This design was run with a modified .lib file in place of the original IHP SG13G2 PDK's. Gate delays, capacitances and power were changed (see the excerpt below), so these are not the results of the original IHP SG13G2. The PDK's .lef, .gds and wire RC files are unchanged.

==> src/rtl/dmem_arb_pkg.sv <==
// Shared types and sizing helpers for the data-memory arbiter.
// Holds no state; everything here is elaborated at compile time.
package dmem_arb_pkg;

   typedef enum logic [1:0] {
      REQ_M0   = 2'd0,
      REQ_M1   = 2'd1,
      REQ_NONE = 2'd2
   } req_id_e;

   localparam int unsigned DMEM_DEPTH_DFLT = 1024;

   function automatic int unsigned wait_cnt_w(input int unsigned max_wait);
      return $clog2(max_wait + 1);
   endfunction

endpackage

==> src/rtl/dmem_arb_if.sv <==
// One requester port of the data-memory arbiter: request/grant plus registered read response.
// The requester holds req/we/addr/wdata stable until it samples gnt=1.
interface dmem_arb_if #(
   parameter int unsigned DATA_W = 32,
   parameter int unsigned ADDR_W = 32
);
   logic              req;
   logic              we;
   logic [ADDR_W-1:0] addr;
   logic [DATA_W-1:0] wdata;
   logic              gnt;
   logic              rvalid;
   logic [DATA_W-1:0] rdata;
   logic              err;

   modport master (output req, we, addr, wdata, input gnt, rvalid, rdata, err);
   modport slave  (input req, we, addr, wdata, output gnt, rvalid, rdata, err);
endinterface

==> src/rtl/dmem_arb_pick.sv <==
// Winner selection: M0 has fixed priority unless M1 has already waited MAX_WAIT cycles.
// Purely combinational, zero latency.
module dmem_arb_pick
   import dmem_arb_pkg::*;
#(
   parameter int unsigned MAX_WAIT = 4,
   parameter int unsigned CNT_W    = wait_cnt_w(MAX_WAIT)
) (
   input  logic             m0_req_i,
   input  logic             m1_req_i,
   input  logic [CNT_W-1:0] wait_cnt_i,
   output req_id_e          winner_o
);

   always_comb begin
      winner_o = REQ_NONE;
      if (m0_req_i && m1_req_i) begin
         winner_o = (wait_cnt_i == CNT_W'(MAX_WAIT)) ? REQ_M1 : REQ_M0;
      end else if (m0_req_i) begin
         winner_o = REQ_M0;
      end else if (m1_req_i) begin
         winner_o = REQ_M1;
      end
   end

endmodule

==> src/rtl/dmem_arbiter.sv <==
// Two-port arbiter in front of a single-port data memory; grant in 0 cycles, read data 1 cycle later.
// Optional bounds checking under DMEM_ARB_BOUNDS_CHECK_EN suppresses out-of-range accesses and flags err.
module dmem_arbiter
   import dmem_arb_pkg::*;
#(
   parameter int unsigned DATA_W   = 32,
   parameter int unsigned ADDR_W   = 32,
   parameter int unsigned DEPTH    = DMEM_DEPTH_DFLT,
   parameter int unsigned MAX_WAIT = 4
) (
   input  logic              clk_i,
   input  logic              rst_ni,
   dmem_arb_if.slave         m0_io,
   dmem_arb_if.slave         m1_io,
   output logic              mem_write_o,
   output logic              mem_read_o,
   output logic [ADDR_W-1:0] address_o,
   output logic [DATA_W-1:0] write_data_o,
   input  logic [DATA_W-1:0] read_data_i
);

   localparam int unsigned CNT_W = wait_cnt_w(MAX_WAIT);

   logic [CNT_W-1:0]  wait_cnt_q, wait_cnt_d;
   req_id_e           pick_id, winner;
   logic              win_we, win_oob;
   logic [ADDR_W-1:0] win_addr;
   logic [DATA_W-1:0] win_wdata, rd_data;
   logic              m0_oob, m1_oob;
   logic [1:0]        rvalid_q, rvalid_d, err_q, err_d;
   logic [DATA_W-1:0] rdata0_q, rdata0_d, rdata1_q, rdata1_d;

`ifdef DMEM_ARB_BOUNDS_CHECK_EN
   assign m0_oob = (m0_io.addr >= ADDR_W'(DEPTH));
   assign m1_oob = (m1_io.addr >= ADDR_W'(DEPTH));
`else
   assign m0_oob = 1'b0;
   assign m1_oob = 1'b0;
`endif

   dmem_arb_pick #(.MAX_WAIT(MAX_WAIT), .CNT_W(CNT_W)) u_pick (
      .m0_req_i   (m0_io.req),
      .m1_req_i   (m1_io.req),
      .wait_cnt_i (wait_cnt_q),
      .winner_o   (pick_id)
   );

   // Reset masks the grant so nothing reaches memory or the response registers.
   assign winner = rst_ni ? pick_id : REQ_NONE;

   always_comb begin
      win_we    = 1'b0;
      win_oob   = 1'b0;
      win_addr  = '0;
      win_wdata = '0;
      case (winner)
         REQ_M0: begin
            win_we    = m0_io.we;
            win_oob   = m0_oob;
            win_addr  = m0_io.addr;
            win_wdata = m0_io.wdata;
         end
         REQ_M1: begin
            win_we    = m1_io.we;
            win_oob   = m1_oob;
            win_addr  = m1_io.addr;
            win_wdata = m1_io.wdata;
         end
         default: ;
      endcase
   end

   assign m0_io.gnt    = (winner == REQ_M0);
   assign m1_io.gnt    = (winner == REQ_M1);
   assign mem_write_o  = (winner != REQ_NONE) &&  win_we && !win_oob;
   assign mem_read_o   = (winner != REQ_NONE) && !win_we && !win_oob;
   assign address_o    = win_addr;
   assign write_data_o = win_wdata;
   assign rd_data      = win_oob ? '0 : read_data_i;

   always_comb begin
      wait_cnt_d = '0;
      if (m1_io.req && (winner != REQ_M1)) begin
         wait_cnt_d = (wait_cnt_q == CNT_W'(MAX_WAIT)) ? wait_cnt_q : wait_cnt_q + 1'b1;
      end
   end

   always_comb begin
      rvalid_d = '0;
      err_d    = '0;
      rdata0_d = rdata0_q;
      rdata1_d = rdata1_q;
      case (winner)
         REQ_M0: begin
            rvalid_d[0] = !win_we;
            err_d[0]    = win_oob;
            if (!win_we) rdata0_d = rd_data;
         end
         REQ_M1: begin
            rvalid_d[1] = !win_we;
            err_d[1]    = win_oob;
            if (!win_we) rdata1_d = rd_data;
         end
         default: ;
      endcase
   end

   always_ff @(posedge clk_i) begin
      if (!rst_ni) begin
         wait_cnt_q <= '0;
         rvalid_q   <= '0;
         err_q      <= '0;
         rdata0_q   <= '0;
         rdata1_q   <= '0;
      end else begin
         wait_cnt_q <= wait_cnt_d;
         rvalid_q   <= rvalid_d;
         err_q      <= err_d;
         rdata0_q   <= rdata0_d;
         rdata1_q   <= rdata1_d;
      end
   end

   assign m0_io.rvalid = rvalid_q[0];
   assign m1_io.rvalid = rvalid_q[1];
   assign m0_io.rdata  = rdata0_q;
   assign m1_io.rdata  = rdata1_q;
   assign m0_io.err    = err_q[0];
   assign m1_io.err    = err_q[1];

endmodule

==> src/flat_wrapper.sv <==
// flat-port wrapper written by rule: the top's interface ports become plain ports
module dmem_arbiter_flat import dmem_arb_pkg::*;
#(
   parameter int unsigned DATA_W   = 32,
   parameter int unsigned ADDR_W   = 32,
   parameter int unsigned DEPTH    = DMEM_DEPTH_DFLT,
   parameter int unsigned MAX_WAIT = 4
)
  (clk_i, rst_ni, mem_write_o, mem_read_o, address_o, write_data_o, read_data_i, m0_io_req, m0_io_we, m0_io_addr, m0_io_wdata, m0_io_gnt, m0_io_rvalid, m0_io_rdata, m0_io_err, m1_io_req, m1_io_we, m1_io_addr, m1_io_wdata, m1_io_gnt, m1_io_rvalid, m1_io_rdata, m1_io_err);
  dmem_arb_if #(.DATA_W(DATA_W), .ADDR_W(ADDR_W)) m0_io_i ();
  dmem_arb_if #(.DATA_W(DATA_W), .ADDR_W(ADDR_W)) m1_io_i ();
  input  logic clk_i;
  input  logic rst_ni;
  output logic mem_write_o;
  output logic mem_read_o;
  output logic [ADDR_W-1:0] address_o;
  output logic [DATA_W-1:0] write_data_o;
  input  logic [DATA_W-1:0] read_data_i;
  input wire logic [$bits(m0_io_i.req)-1:0] m0_io_req;
  input wire logic [$bits(m0_io_i.we)-1:0] m0_io_we;
  input wire logic [$bits(m0_io_i.addr)-1:0] m0_io_addr;
  input wire logic [$bits(m0_io_i.wdata)-1:0] m0_io_wdata;
  output wire logic [$bits(m0_io_i.gnt)-1:0] m0_io_gnt;
  output wire logic [$bits(m0_io_i.rvalid)-1:0] m0_io_rvalid;
  output wire logic [$bits(m0_io_i.rdata)-1:0] m0_io_rdata;
  output wire logic [$bits(m0_io_i.err)-1:0] m0_io_err;
  input wire logic [$bits(m1_io_i.req)-1:0] m1_io_req;
  input wire logic [$bits(m1_io_i.we)-1:0] m1_io_we;
  input wire logic [$bits(m1_io_i.addr)-1:0] m1_io_addr;
  input wire logic [$bits(m1_io_i.wdata)-1:0] m1_io_wdata;
  output wire logic [$bits(m1_io_i.gnt)-1:0] m1_io_gnt;
  output wire logic [$bits(m1_io_i.rvalid)-1:0] m1_io_rvalid;
  output wire logic [$bits(m1_io_i.rdata)-1:0] m1_io_rdata;
  output wire logic [$bits(m1_io_i.err)-1:0] m1_io_err;
  assign m0_io_i.req = m0_io_req;
  assign m0_io_i.we = m0_io_we;
  assign m0_io_i.addr = m0_io_addr;
  assign m0_io_i.wdata = m0_io_wdata;
  assign m0_io_gnt = m0_io_i.gnt;
  assign m0_io_rvalid = m0_io_i.rvalid;
  assign m0_io_rdata = m0_io_i.rdata;
  assign m0_io_err = m0_io_i.err;
  assign m1_io_i.req = m1_io_req;
  assign m1_io_i.we = m1_io_we;
  assign m1_io_i.addr = m1_io_addr;
  assign m1_io_i.wdata = m1_io_wdata;
  assign m1_io_gnt = m1_io_i.gnt;
  assign m1_io_rvalid = m1_io_i.rvalid;
  assign m1_io_rdata = m1_io_i.rdata;
  assign m1_io_err = m1_io_i.err;
  dmem_arbiter #(.DATA_W(DATA_W), .ADDR_W(ADDR_W), .DEPTH(DEPTH), .MAX_WAIT(MAX_WAIT)) u_core (.clk_i(clk_i), .rst_ni(rst_ni), .m0_io(m0_io_i), .m1_io(m1_io_i), .mem_write_o(mem_write_o), .mem_read_o(mem_read_o), .address_o(address_o), .write_data_o(write_data_o), .read_data_i(read_data_i));
endmodule
==> config.mk <==
export PLATFORM = ihp-sg13g2
export DESIGN_NAME = dmem_arbiter_flat
export DESIGN_NICKNAME = d
export VERILOG_FILES = /design/src/rtl/dmem_arb_pkg.sv /design/src/rtl/dmem_arb_if.sv /design/src/rtl/dmem_arb_pick.sv /design/src/rtl/dmem_arbiter.sv /design/src/flat_wrapper.sv
export SDC_FILE = /design/constraint.sdc
export NUM_CORES = 1
export LEC_CHECK = 0
export BUFFER_PORTS_ARGS = -buffer_cell sg13g2_buf_2
export CAP_MARGIN = 20
export CORE_ASPECT_RATIO = 0.8
export CORE_MARGIN = 30
export CORE_UTILIZATION = 48
export CTS_CLUSTER_DIAMETER = 30
export CTS_CLUSTER_SIZE = 6
export DETAILED_ROUTE_END_ITERATION = 8
export LIB_FILES = /design/modified/sg13g2_stdcell_typ_1p20V_25C.lib
export PLACE_DENSITY = 0.91
export SYNTH_ARGS = -nofsm -noshare
export SYNTH_HDL_FRONTEND = slang
export SYNTH_HIERARCHICAL = 1
export SYNTH_SLANG_ARGS = --single-unit
==> constraint.sdc <==
create_clock -name clk_i -period 2.27 [get_ports clk_i]
set_clock_uncertainty 0.15 [all_clocks]
set_input_delay 0.227 -clock clk_i [delete_from_list [all_inputs] [get_ports clk_i]]
set_output_delay 0.227 -clock clk_i [all_outputs]
set_load 0.03 [all_outputs]
==> ihp-sg13g2_excerpts/config.mk <==
# Excerpt of ihp-sg13g2/config.mk
# The design's config.mk overrides what is set with ?=.
export DONT_USE_CELLS += \
sg13g2_lgcp_1 \
sg13g2_sighold \
sg13g2_slgcp_1 \
sg13g2_dfrbp_2
export CORE_MARGIN ?= 17.5
export PLACE_DENSITY ?= 0.65
export MIN_ROUTING_LAYER    ?= Metal2
export MAX_ROUTING_LAYER    ?= Metal5
==> ihp-sg13g2_excerpts/tech.lef <==
# Excerpt of ihp-sg13g2/lef/sg13g2_tech.lef
LAYER Metal1
  TYPE ROUTING ;
  DIRECTION HORIZONTAL ;
  PITCH 0.42 ;
  WIDTH 0.16 ;
END Metal1
LAYER Metal2
  TYPE ROUTING ;
  DIRECTION VERTICAL ;
  PITCH 0.48 ;
  WIDTH 0.20 ;
END Metal2
LAYER Metal3
  TYPE ROUTING ;
  DIRECTION HORIZONTAL ;
  PITCH 0.42 ;
  WIDTH 0.20 ;
END Metal3
LAYER Metal4
  TYPE ROUTING ;
  DIRECTION VERTICAL ;
  PITCH 0.48 ;
  WIDTH 0.20 ;
END Metal4
LAYER Metal5
  TYPE ROUTING ;
  DIRECTION HORIZONTAL ;
  PITCH 0.42 ;
  WIDTH 0.20 ;
END Metal5
# Excerpt of ihp-sg13g2/lef/sg13g2_stdcell.lef
SITE CoreSite
  CLASS CORE ;
  SIZE 0.48 BY 3.78 ;
END CoreSite
==> ihp-sg13g2_excerpts/setRC.tcl <==
# Excerpt of ihp-sg13g2/setRC.tcl
# Resistance in kohm and capacitance in pF, per um of wire. Final timing uses extracted values instead.
set_layer_rc -layer Metal2 -resistance 2.53519E-03 -capacitance 1.69121E-04
set_layer_rc -layer Metal3 -resistance 1.54329E-03 -capacitance 1.82832E-04
set_layer_rc -layer Metal4 -resistance 6.31424E-04 -capacitance 1.66454E-04
set_layer_rc -layer Metal5 -resistance 6.84051E-04 -capacitance 8.57431E-05
set_wire_rc -signal -resistance 2.07259E-03 -capacitance 1.73072E-04
set_wire_rc -clock -resistance 2.48603E-03 -capacitance 1.44812E-04
==> ihp-sg13g2_excerpts/modified/cells.lib <==
/* modified .lib: these are not the original PDK's values */
/* An excerpt, not the whole library; the values are the modified ones that the flow read. It holds,
   for a selection of cell families, the type with the most instances after synthesis. Some cells of
   the worst setup path after synthesis are included. Some of that path's arcs have their delay
   table, with only the index points near the path's slews and loads. Further tables are examples,
   with their first few index points only. Everything else is left out. */
/* /design/modified/sg13g2_stdcell_typ_1p20V_25C.lib (modified) */
library (sg13g2_stdcell_typ_1p20V_25C) {
  delay_model : table_lookup;
  capacitive_load_unit (1,pf);
  leakage_power_unit : "1pW";
  time_unit : "1ns";
  voltage_unit : "1V";
  nom_voltage : 1.2;
  power_lut_template (POWER_7x7ds1) {
    variable_1 : input_transition_time;
    variable_2 : total_output_net_capacitance;
  }
  lu_table_template (TIMING_DELAY_7x7ds1) {
    variable_1 : input_net_transition;
    variable_2 : total_output_net_capacitance;
  }
  power_lut_template (passive_POWER_7x1ds1) {
    variable_1 : input_transition_time;
  }
  cell (sg13g2_and2_1) {
    area : 9.072;
    cell_leakage_power : 141.738;
    pin (X) {
      direction : "output";
      function : "(A*B)";
      max_capacitance : 0.3;
      timing () {
        related_pin : "A";
        timing_sense : positive_unate;
        timing_type : combinational;
        cell_rise (TIMING_DELAY_7x7ds1) {
          index_1 ("0.0186, 0.0966");
          index_2 ("0.001, 0.0234, 0.039");
          values ( \
            "0.0742532, 0.151292, 0.200239", \
            "0.110306, 0.188434, 0.237297" \
          );
        }
      }
    }
    pin (A) {
      direction : "input";
      capacitance : 0.00305107;
      rise_capacitance : 0.00305324;
      fall_capacitance : 0.00304889;
    }
    pin (B) {
      direction : "input";
      capacitance : 0.00304334;
      rise_capacitance : 0.0031074;
      fall_capacitance : 0.00297929;
    }
  }
  cell (sg13g2_buf_1) {
    area : 7.2576;
    cell_leakage_power : 143.412;
    pin (X) {
      direction : "output";
      function : "A";
      max_capacitance : 0.3;
      timing () {
        related_pin : "A";
        timing_sense : positive_unate;
        timing_type : combinational;
        cell_rise (TIMING_DELAY_7x7ds1) {
          index_1 ("0.0186, 0.0966, 0.174");
          index_2 ("0.0234, 0.039");
          values ( \
            "0.114162, 0.157302", \
            "0.147736, 0.190946", \
            "0.169071, 0.2122" \
          );
        }
      }
    }
    pin (A) {
      direction : "input";
      capacitance : 0.00321401;
      rise_capacitance : 0.00325568;
      fall_capacitance : 0.00317235;
    }
  }
  cell (sg13g2_buf_4) {
    area : 14.5152;
    pin (X) {
      direction : "output";
      function : "A";
      max_capacitance : 1.2;
      timing () {
        related_pin : "A";
        timing_sense : positive_unate;
        timing_type : combinational;
        cell_rise (TIMING_DELAY_7x7ds1) {
          index_1 ("0.0186, 0.0966");
          index_2 ("0.001, 0.0936");
          values ( \
            "0.0701541, 0.145007", \
            "0.111436, 0.18746" \
          );
        }
      }
    }
    pin (A) {
      direction : "input";
      capacitance : 0.00525705;
      rise_capacitance : 0.00548006;
      fall_capacitance : 0.00503406;
    }
  }
  cell (sg13g2_dfrbpq_1) {
    area : 48.9888;
    cell_leakage_power : 439.044;
    pin (Q) {
      direction : "output";
      function : "IQ";
      max_capacitance : 0.3;
      timing () {
        related_pin : "CLK";
        timing_sense : non_unate;
        timing_type : rising_edge;
        cell_fall (TIMING_DELAY_7x7ds1) {
          index_1 ("0.0186, 0.0966");
          index_2 ("0.001, 0.0234");
          values ( \
            "0.151199, 0.204936", \
            "0.188056, 0.241916" \
          );
        }
      }
    }
    pin (CLK) {
      direction : "input";
      capacitance : 0.00279738;
      rise_capacitance : 0.00299904;
      fall_capacitance : 0.0025621;
      internal_power () {
        rise_power (passive_POWER_7x1ds1) {
          index_1 ("0.0186, 0.0966, 0.174");
          values ( \
            "0.00751182, 0.00724914, 0.00726709" \
          );
        }
      }
    }
    pin (D) {
      direction : "input";
      capacitance : 0.00143382;
      rise_capacitance : 0.00142363;
      fall_capacitance : 0.00144402;
    }
    pin (RESET_B) {
      direction : "input";
      capacitance : 0.00513753;
      rise_capacitance : 0.00514756;
      fall_capacitance : 0.00512916;
    }
    ff (IQ,IQN) {
      clear : "RESET_B'";
      clocked_on : "CLK";
      next_state : "D";
    }
  }
  cell (sg13g2_inv_1) {
    area : 5.4432;
    cell_leakage_power : 80.6441;
    pin (Y) {
      direction : "output";
      function : "!(A)";
      max_capacitance : 0.3;
      timing () {
        related_pin : "A";
        timing_sense : negative_unate;
        timing_type : combinational;
        cell_rise (TIMING_DELAY_7x7ds1) {
          index_1 ("0.0186, 0.0966, 0.174");
          index_2 ("0.001, 0.0234");
          values ( \
            "0.0226212, 0.0933866", \
            "0.0438167, 0.140117", \
            "0.0544052, 0.177133" \
          );
        }
      }
    }
    pin (A) {
      direction : "input";
      capacitance : 0.00341227;
      rise_capacitance : 0.00347385;
      fall_capacitance : 0.00335069;
    }
  }
  cell (sg13g2_mux2_1) {
    area : 18.144;
    cell_leakage_power : 243.876;
    pin (X) {
      direction : "output";
      function : "(!S*A0)+(S*A1)";
      max_capacitance : 0.3;
      timing () {
        related_pin : "A0";
        timing_sense : positive_unate;
        timing_type : combinational;
        cell_rise (TIMING_DELAY_7x7ds1) {
          index_1 ("0.0186, 0.0966");
          index_2 ("0.001, 0.0234");
          values ( \
            "0.080873, 0.153164", \
            "0.117227, 0.189858" \
          );
        }
      }
    }
    pin (A0) {
      direction : "input";
      capacitance : 0.00328105;
      rise_capacitance : 0.00333115;
      fall_capacitance : 0.00323093;
    }
    pin (A1) {
      direction : "input";
      capacitance : 0.00340384;
      rise_capacitance : 0.00345374;
      fall_capacitance : 0.00335394;
    }
    pin (S) {
      direction : "input";
      capacitance : 0.00595937;
      rise_capacitance : 0.00601398;
      fall_capacitance : 0.00590476;
    }
  }
  cell (sg13g2_nand3_1) {
    area : 9.072;
    cell_leakage_power : 126.418;
    pin (Y) {
      direction : "output";
      function : "!(A*B*C)";
      max_capacitance : 0.3;
      timing () {
        related_pin : "A";
        timing_sense : negative_unate;
        timing_type : combinational;
        cell_fall (TIMING_DELAY_7x7ds1) {
          index_1 ("0.0186, 0.0966, 0.174, 0.3294");
          index_2 ("0.001, 0.0234, 0.039");
          values ( \
            "0.0487619, 0.20007, 0.30337", \
            "0.0770569, 0.24096, 0.344848", \
            "0.0950529, 0.280085, 0.386029", \
            "0.120042, 0.34544, 0.461898" \
          );
        }
      }
      internal_power () {
        related_pin : "C";
        rise_power (POWER_7x7ds1) {
          index_1 ("0.0186, 0.0966, 0.174");
          index_2 ("0.001, 0.0234, 0.039");
          values ( \
            "0.00142031, 0.0014275, 0.00140358", \
            "0.00129209, 0.00136307, 0.00135957", \
            "0.00132826, 0.00132901, 0.0013482" \
          );
        }
      }
    }
    pin (A) {
      direction : "input";
      capacitance : 0.00354212;
      rise_capacitance : 0.00358636;
      fall_capacitance : 0.00349787;
    }
    pin (B) {
      direction : "input";
      capacitance : 0.00370167;
      rise_capacitance : 0.00383134;
      fall_capacitance : 0.00357201;
    }
    pin (C) {
      direction : "input";
      capacitance : 0.00366438;
      rise_capacitance : 0.00381331;
      fall_capacitance : 0.00351545;
    }
  }
  cell (sg13g2_nor2_1) {
    area : 7.2576;
    cell_leakage_power : 82.9235;
    pin (Y) {
      direction : "output";
      function : "!(A+B)";
      max_capacitance : 0.3;
      timing () {
        related_pin : "A";
        timing_sense : negative_unate;
        timing_type : combinational;
        cell_rise (TIMING_DELAY_7x7ds1) {
          index_1 ("0.0186, 0.0966, 0.174");
          index_2 ("0.001, 0.0234, 0.039");
          values ( \
            "0.0474011, 0.195396, 0.296846", \
            "0.07414, 0.230565, 0.332357", \
            "0.0886688, 0.261251, 0.364341" \
          );
        }
      }
    }
    pin (A) {
      direction : "input";
      capacitance : 0.00370963;
      rise_capacitance : 0.00367486;
      fall_capacitance : 0.0037444;
    }
    pin (B) {
      direction : "input";
      capacitance : 0.00356125;
      rise_capacitance : 0.00365118;
      fall_capacitance : 0.00347131;
    }
  }
  cell (sg13g2_o21ai_1) {
    area : 9.072;
    cell_leakage_power : 91.1808;
    pin (Y) {
      direction : "output";
      function : "!((A1+A2)*B1)";
      max_capacitance : 0.3;
      timing () {
        related_pin : "A1";
        timing_sense : negative_unate;
        timing_type : combinational;
        cell_rise (TIMING_DELAY_7x7ds1) {
          index_1 ("0.0186, 0.0966");
          index_2 ("0.001, 0.0234, 0.039");
          values ( \
            "0.0474575, 0.158775, 0.234999", \
            "0.0676973, 0.181783, 0.258207" \
          );
        }
      }
      internal_power () {
        related_pin : "B1";
        rise_power (POWER_7x7ds1) {
          index_1 ("0.0186, 0.0966, 0.174");
          index_2 ("0.001, 0.0234");
          values ( \
            "0.000897593, 0.00116979", \
            "0.000816306, 0.00104469", \
            "0.000894894, 0.000968022" \
          );
        }
      }
    }
    pin (A1) {
      direction : "input";
      capacitance : 0.00364127;
      rise_capacitance : 0.00374131;
      fall_capacitance : 0.00354123;
    }
    pin (A2) {
      direction : "input";
      capacitance : 0.00360785;
      rise_capacitance : 0.00380974;
      fall_capacitance : 0.00340595;
    }
    pin (B1) {
      direction : "input";
      capacitance : 0.0034664;
      rise_capacitance : 0.00356359;
      fall_capacitance : 0.00336921;
    }
  }
  cell (sg13g2_or2_1) {
    area : 9.072;
    cell_leakage_power : 166.598;
    pin (X) {
      direction : "output";
      function : "(A+B)";
      max_capacitance : 0.3;
      timing () {
        related_pin : "A";
        timing_sense : positive_unate;
        timing_type : combinational;
        cell_fall (TIMING_DELAY_7x7ds1) {
          index_1 ("0.0186, 0.0966, 0.174");
          index_2 ("0.001, 0.0234");
          values ( \
            "0.098292, 0.166819", \
            "0.129413, 0.198811", \
            "0.151151, 0.222333" \
          );
        }
      }
    }
    pin (A) {
      direction : "input";
      capacitance : 0.00323406;
      rise_capacitance : 0.00322168;
      fall_capacitance : 0.00324643;
    }
    pin (B) {
      direction : "input";
      capacitance : 0.00300923;
      rise_capacitance : 0.00307714;
      fall_capacitance : 0.0029413;
    }
  }
  cell (sg13g2_tiehi) {
    area : 7.2576;
    cell_leakage_power : 58.6468;
    pin (L_HI) {
      direction : "output";
      function : "1";
    }
  }
  cell (sg13g2_xnor2_1) {
    area : 14.5152;
    cell_leakage_power : 206.453;
    pin (Y) {
      direction : "output";
      function : "!(A^B)";
      max_capacitance : 0.3;
      timing () {
        related_pin : "A";
        timing_sense : non_unate;
        timing_type : combinational;
        cell_rise (TIMING_DELAY_7x7ds1) {
          index_1 ("0.0186, 0.0966, 0.174");
          index_2 ("0.001, 0.0234, 0.039");
          values ( \
            "0.0630995, 0.216241, 0.320563", \
            "0.0950478, 0.253556, 0.3583", \
            "0.114895, 0.285786, 0.391434" \
          );
        }
      }
    }
    pin (A) {
      direction : "input";
      capacitance : 0.00680237;
      rise_capacitance : 0.00684253;
      fall_capacitance : 0.00676221;
    }
    pin (B) {
      direction : "input";
      capacitance : 0.00615686;
      rise_capacitance : 0.00618263;
      fall_capacitance : 0.00613108;
    }
  }
}
Results with the modified .lib:
-- The excerpt's cells in the synthesized netlist
- instances and area (library cell ; count ; area (um2)):
    o21ai_1 ; 100 ; 907.2
    nand3_1 ; 97 ; 880.0
    dfrbpq_1 ; 69 ; 3380.2
    inv_1 ; 66 ; 359.3
    and2_1 ; 34 ; 308.4
    mux2_1 ; 32 ; 580.6
    buf_1 ; 24 ; 174.2
    nor2_1 ; 4 ; 29.0
    buf_4 ; 3 ; 43.5
    xnor2_1 ; 1 ; 14.5
    or2_1 ; 1 ; 9.1
    tiehi ; 1 ; 7.3
    other types (14) ; 67 ; 682.2
    total ; 499 ; 7375.5

-- Slew, load and delay along the worst setup path after synthesis
No wires, ideal clock.
- path type: register -> output
- clock arrival at the launching flip-flop: 0.0000 ns
- arcs (library cell ; pins ; edges ; slew at the input (ns) ; output load (pF) ; arc delay (ns)):
    dfrbpq_1 ; CLK -> Q ; rise -> fall ; 0.0000 ; 0.0172 ; 0.1813
    or2_1 ; A -> X ; fall -> fall ; 0.0598 ; 0.0035 ; 0.1226
    o21ai_1 ; A1 -> Y ; fall -> rise ; 0.0320 ; 0.0055 ; 0.0733
    buf_4 ; A -> X ; rise -> rise ; 0.0660 ; 0.0309 ; 0.1197
    buf_2 ; A -> X ; rise -> rise ; 0.0486 ; 0.0348 ; 0.1213
    buf_1 ; A -> X ; rise -> rise ; 0.0804 ; 0.0359 ; 0.1753
    nand3_1 ; A -> Y ; rise -> fall ; 0.1526 ; 0.0034 ; 0.1090
    o21ai_1 ; B1 -> Y ; fall -> rise ; 0.0836 ; 0.0300 ; 0.1154
- arrival: 1.0178 ns
- data required time: 1.8930 ns
- path slack: 0.8752 ns

Results with the modified .lib:
==> flow_summary.json <==
{
  "status": "complete, but fails checks",
  "violations": "max-fanout violations",
  "post-route-min-period_ns": 2.146,
  "crit_required_ns": 1.89,
  "wirelength_mm": 29.58,
  "port_buffers": 299,
  "drc_errors": 0,
  "place.gp.congestion": 0.6512,
  "clockRootBuffer": "buf_4",
  "detail-route-antenna-nets": 0,
  "dp_hpwl_mm": 24.45,
  "routedWlPerCell_um": 31.23,
  "tns_ns": 0,
  "p_leak_nw": 344.0,
  "holdWs_ns": 0.01203,
  "cts.clk_slew.worst_paths_ns": 0.04,
  "maxCapViolations": 0,
  "setup_viol": 0,
  "final_common_cell": "buf_2",
  "p_int_mw": 1.916,
  "synthesis.area_um2": 7376,
  "clock-sinks": 69,
  "cts_buffers": 17,
  "drive_above_1_share_pct": 34.53,
  "switching_share_pct": 29.18,
  "drt-pass1-iter-count": 5,
  "p_sw_uw": 789.8,
  "cts_tree": "done",
  "track_usage_pct": 11.24,
  "layout.nets": 1104,
  "synth_cell_type_count": 26,
  "drv_slew": 0,
  "worst_slew_pin_slew_ns": 0.3022,
  "yosys_most_used_dff": "dfrbpq_1",
  "first_global_vias": 5113,
  "worstSetupPathType": "in2out",
  "fp.coreArea_um2": 15150,
  "hold_violations": 0,
  "tap_cells": 0,
  "synth_warnings": 5,
  "rsz0062_at_grt": "no",
  "io_pins": 302,
  "place_area_um2": 10520,
  "share_seq_of_total_power_pct": 43.8,
  "antenna_found_initial": 0,
  "dp_slack_ns": 0.3931,
  "multi_input_area_um2": 3099,
  "max_freq_ghz": 0.4659,
  "clkLatencyLatePin_ns": 0.38,
  "die_area_um2": 33930,
  "die_x_um": 198.6,
  "grt_max_degree": 17,
  "final_cell_mix": "305 x buf_2, 100 x o21ai_1, 97 x nand3_1",
  "drv_fanout": 1,
  "fillers": 649,
  "path_max_fanout": 8,
  "avgSynthCellArea_um2": 14.78,
  "max-slew-margin-rel_pct": 87.95,
  "min_path_type": "in2reg",
  "stdcell_area_um2": 11580,
  "power.share.clock_pct": 34.9,
  "grt_pass1_wl_mm": 41.17,
  "cp-start-kind": "input pin",
  "netlist_instances": 499,
  "rows": 29,
  "worstSetupEndpointType": "primary output",
  "routed_via_density": 5.296,
  "seq_area_frac_synth_pct": 45.83,
  "drt_iter0_markers": 337,
  "h-tree-depth": 4,
  "finalWorstSetupSlack_ns": 0.1236,
  "finalCritPeriodShare_pct": 94.56,
  "diodes": 0,
  "power.density_nw_per_um2": 233.8,
  "ys_seq_elements": 69,
  "start_util_pct": 48.67,
  "clockBufferDepth": 2,
  "seqCellArea_um2": 3380,
  "combinationalPowerShare_pct": 21.3,
  "die_height_um": 170.9,
  "overflow": 0,
  "areaGrowthSynthToFinish_pct": 56.97,
  "peakVddDrop_uv": 4446,
  "arrival_ns": 1.77,
  "vias": 5015
}
state kept, by name, indices dropped and copies added, names as in the netlist:
name                flops
u_core/m0_io.rdata     32
u_core/m1_io.rdata     32
u_core/wait_cnt_q       3
u_core/rvalid_q         2
stage by stage:
step                      power (mW)  utilization [%]  cells
after floorplan                1.473                -    568
after global routing           2.822            76.40    947
after CTS                      2.713            76.11    943
after detailed placement       1.723            69.44    882
final                          2.706            76.40    947
after global placement         1.713            69.44    882
cells by family (layout without fill, tap and decap cells):
logic type | Yosys count | after routing | share of synthesized area (%)
AO/OA/AOI/OAI | 100 | 100 | 12.30
XOR/XNOR | 2 | 2 | 0.3936
buffers and inverters | 114 | 493 | 12.00
flip-flops | 69 | 69 | 45.83
multiplexers | 32 | 32 | 7.872
other | 2 | 71 | 0.1968
AND/OR/NAND/NOR | 180 | 180 | 21.40
worst paths after layout:
check	startpoint	slack [ns]	to	depth (start not counted)
worst max-delay path	m1_io_req	0.12	write_data_o[20]	10
worst min-delay path	m0_io_we	0.01	u_core/m0_io.rdata[28]$_SDFFE_PN0P_	4
worst max register to register	u_core/wait_cnt_q[0]$_SDFFE_PN0N_	0.52	u_core/m0_io.rdata[23]$_SDFFE_PN0P_	8
worst min register to register	u_core/m0_io.rdata[3]$_SDFFE_PN0P_	0.14	u_core/m0_io.rdata[3]$_SDFFE_PN0P_	2
cell usage after synthesis, types with 2 or more instances:
library cell	n	area share (%)
o21ai_1	100	12
nand3_1	97	12
dfrbpq_1	69	46
inv_1	66	4.9
and2_1	34	4.2
nand2_1	34	3.3
mux2_1	32	7.9
buf_1	24	2.4
buf_2	12	1.5
buf_8	8	2.6
nor2_1	4	0.39
buf_4	3	0.59
nand2b_1	2	0.25
nor3_1	2	0.25
routing by layer:
layer / global-route usage, % / wire length [um] / up-vias
Metal3: 17.17 / 12180 / 199
Metal2: 28.77 / 16160 / 2305
Metal5: 0 / 0 / -
Metal1: - / - / 2511
Metal4: 0.3823 / 1240 / 0
power by group through the flow:
stage | registers (mW) | clock network (mW) | logic, mW
finish | 1.19 | 0.944 | 0.577
global route | 1.19 | 1.02 | 0.617
CTS | 1.18 | 0.964 | 0.564
detailed placement | 1.20 | 0 | 0.526
global placement | 1.19 | 0 | 0.518
floorplan | 1.24 | 0 | 0.234
area by class of cell:
cell class              count  area share, %
repair buffers            398          32.31
inverters                  67          3.197
tie cells                  71          4.451
flip-flops and latches     69          29.20
clock buffers              28          4.075
multi-input cells         314          26.77
repair_timing:
item	4_1_cts	5_1_grt
endpoints found under the hold margin	67	0
hold buffers	33	0
setup endpoints to repair	0	48
setup buffers	0	4
resized for setup	0	6
critical path: stages:
cell	delay [ns]
dlygate4sd3_1	0.36
buf_2	0.10
nand2_1	0.07
o21ai_1	0.17
buf_1	0.18
buf_1	0.18
buf_2	0.17
nand3_1	0.10
o21ai_1	0.06
buf_2	0.15
(Power assumes the default switching activity.)
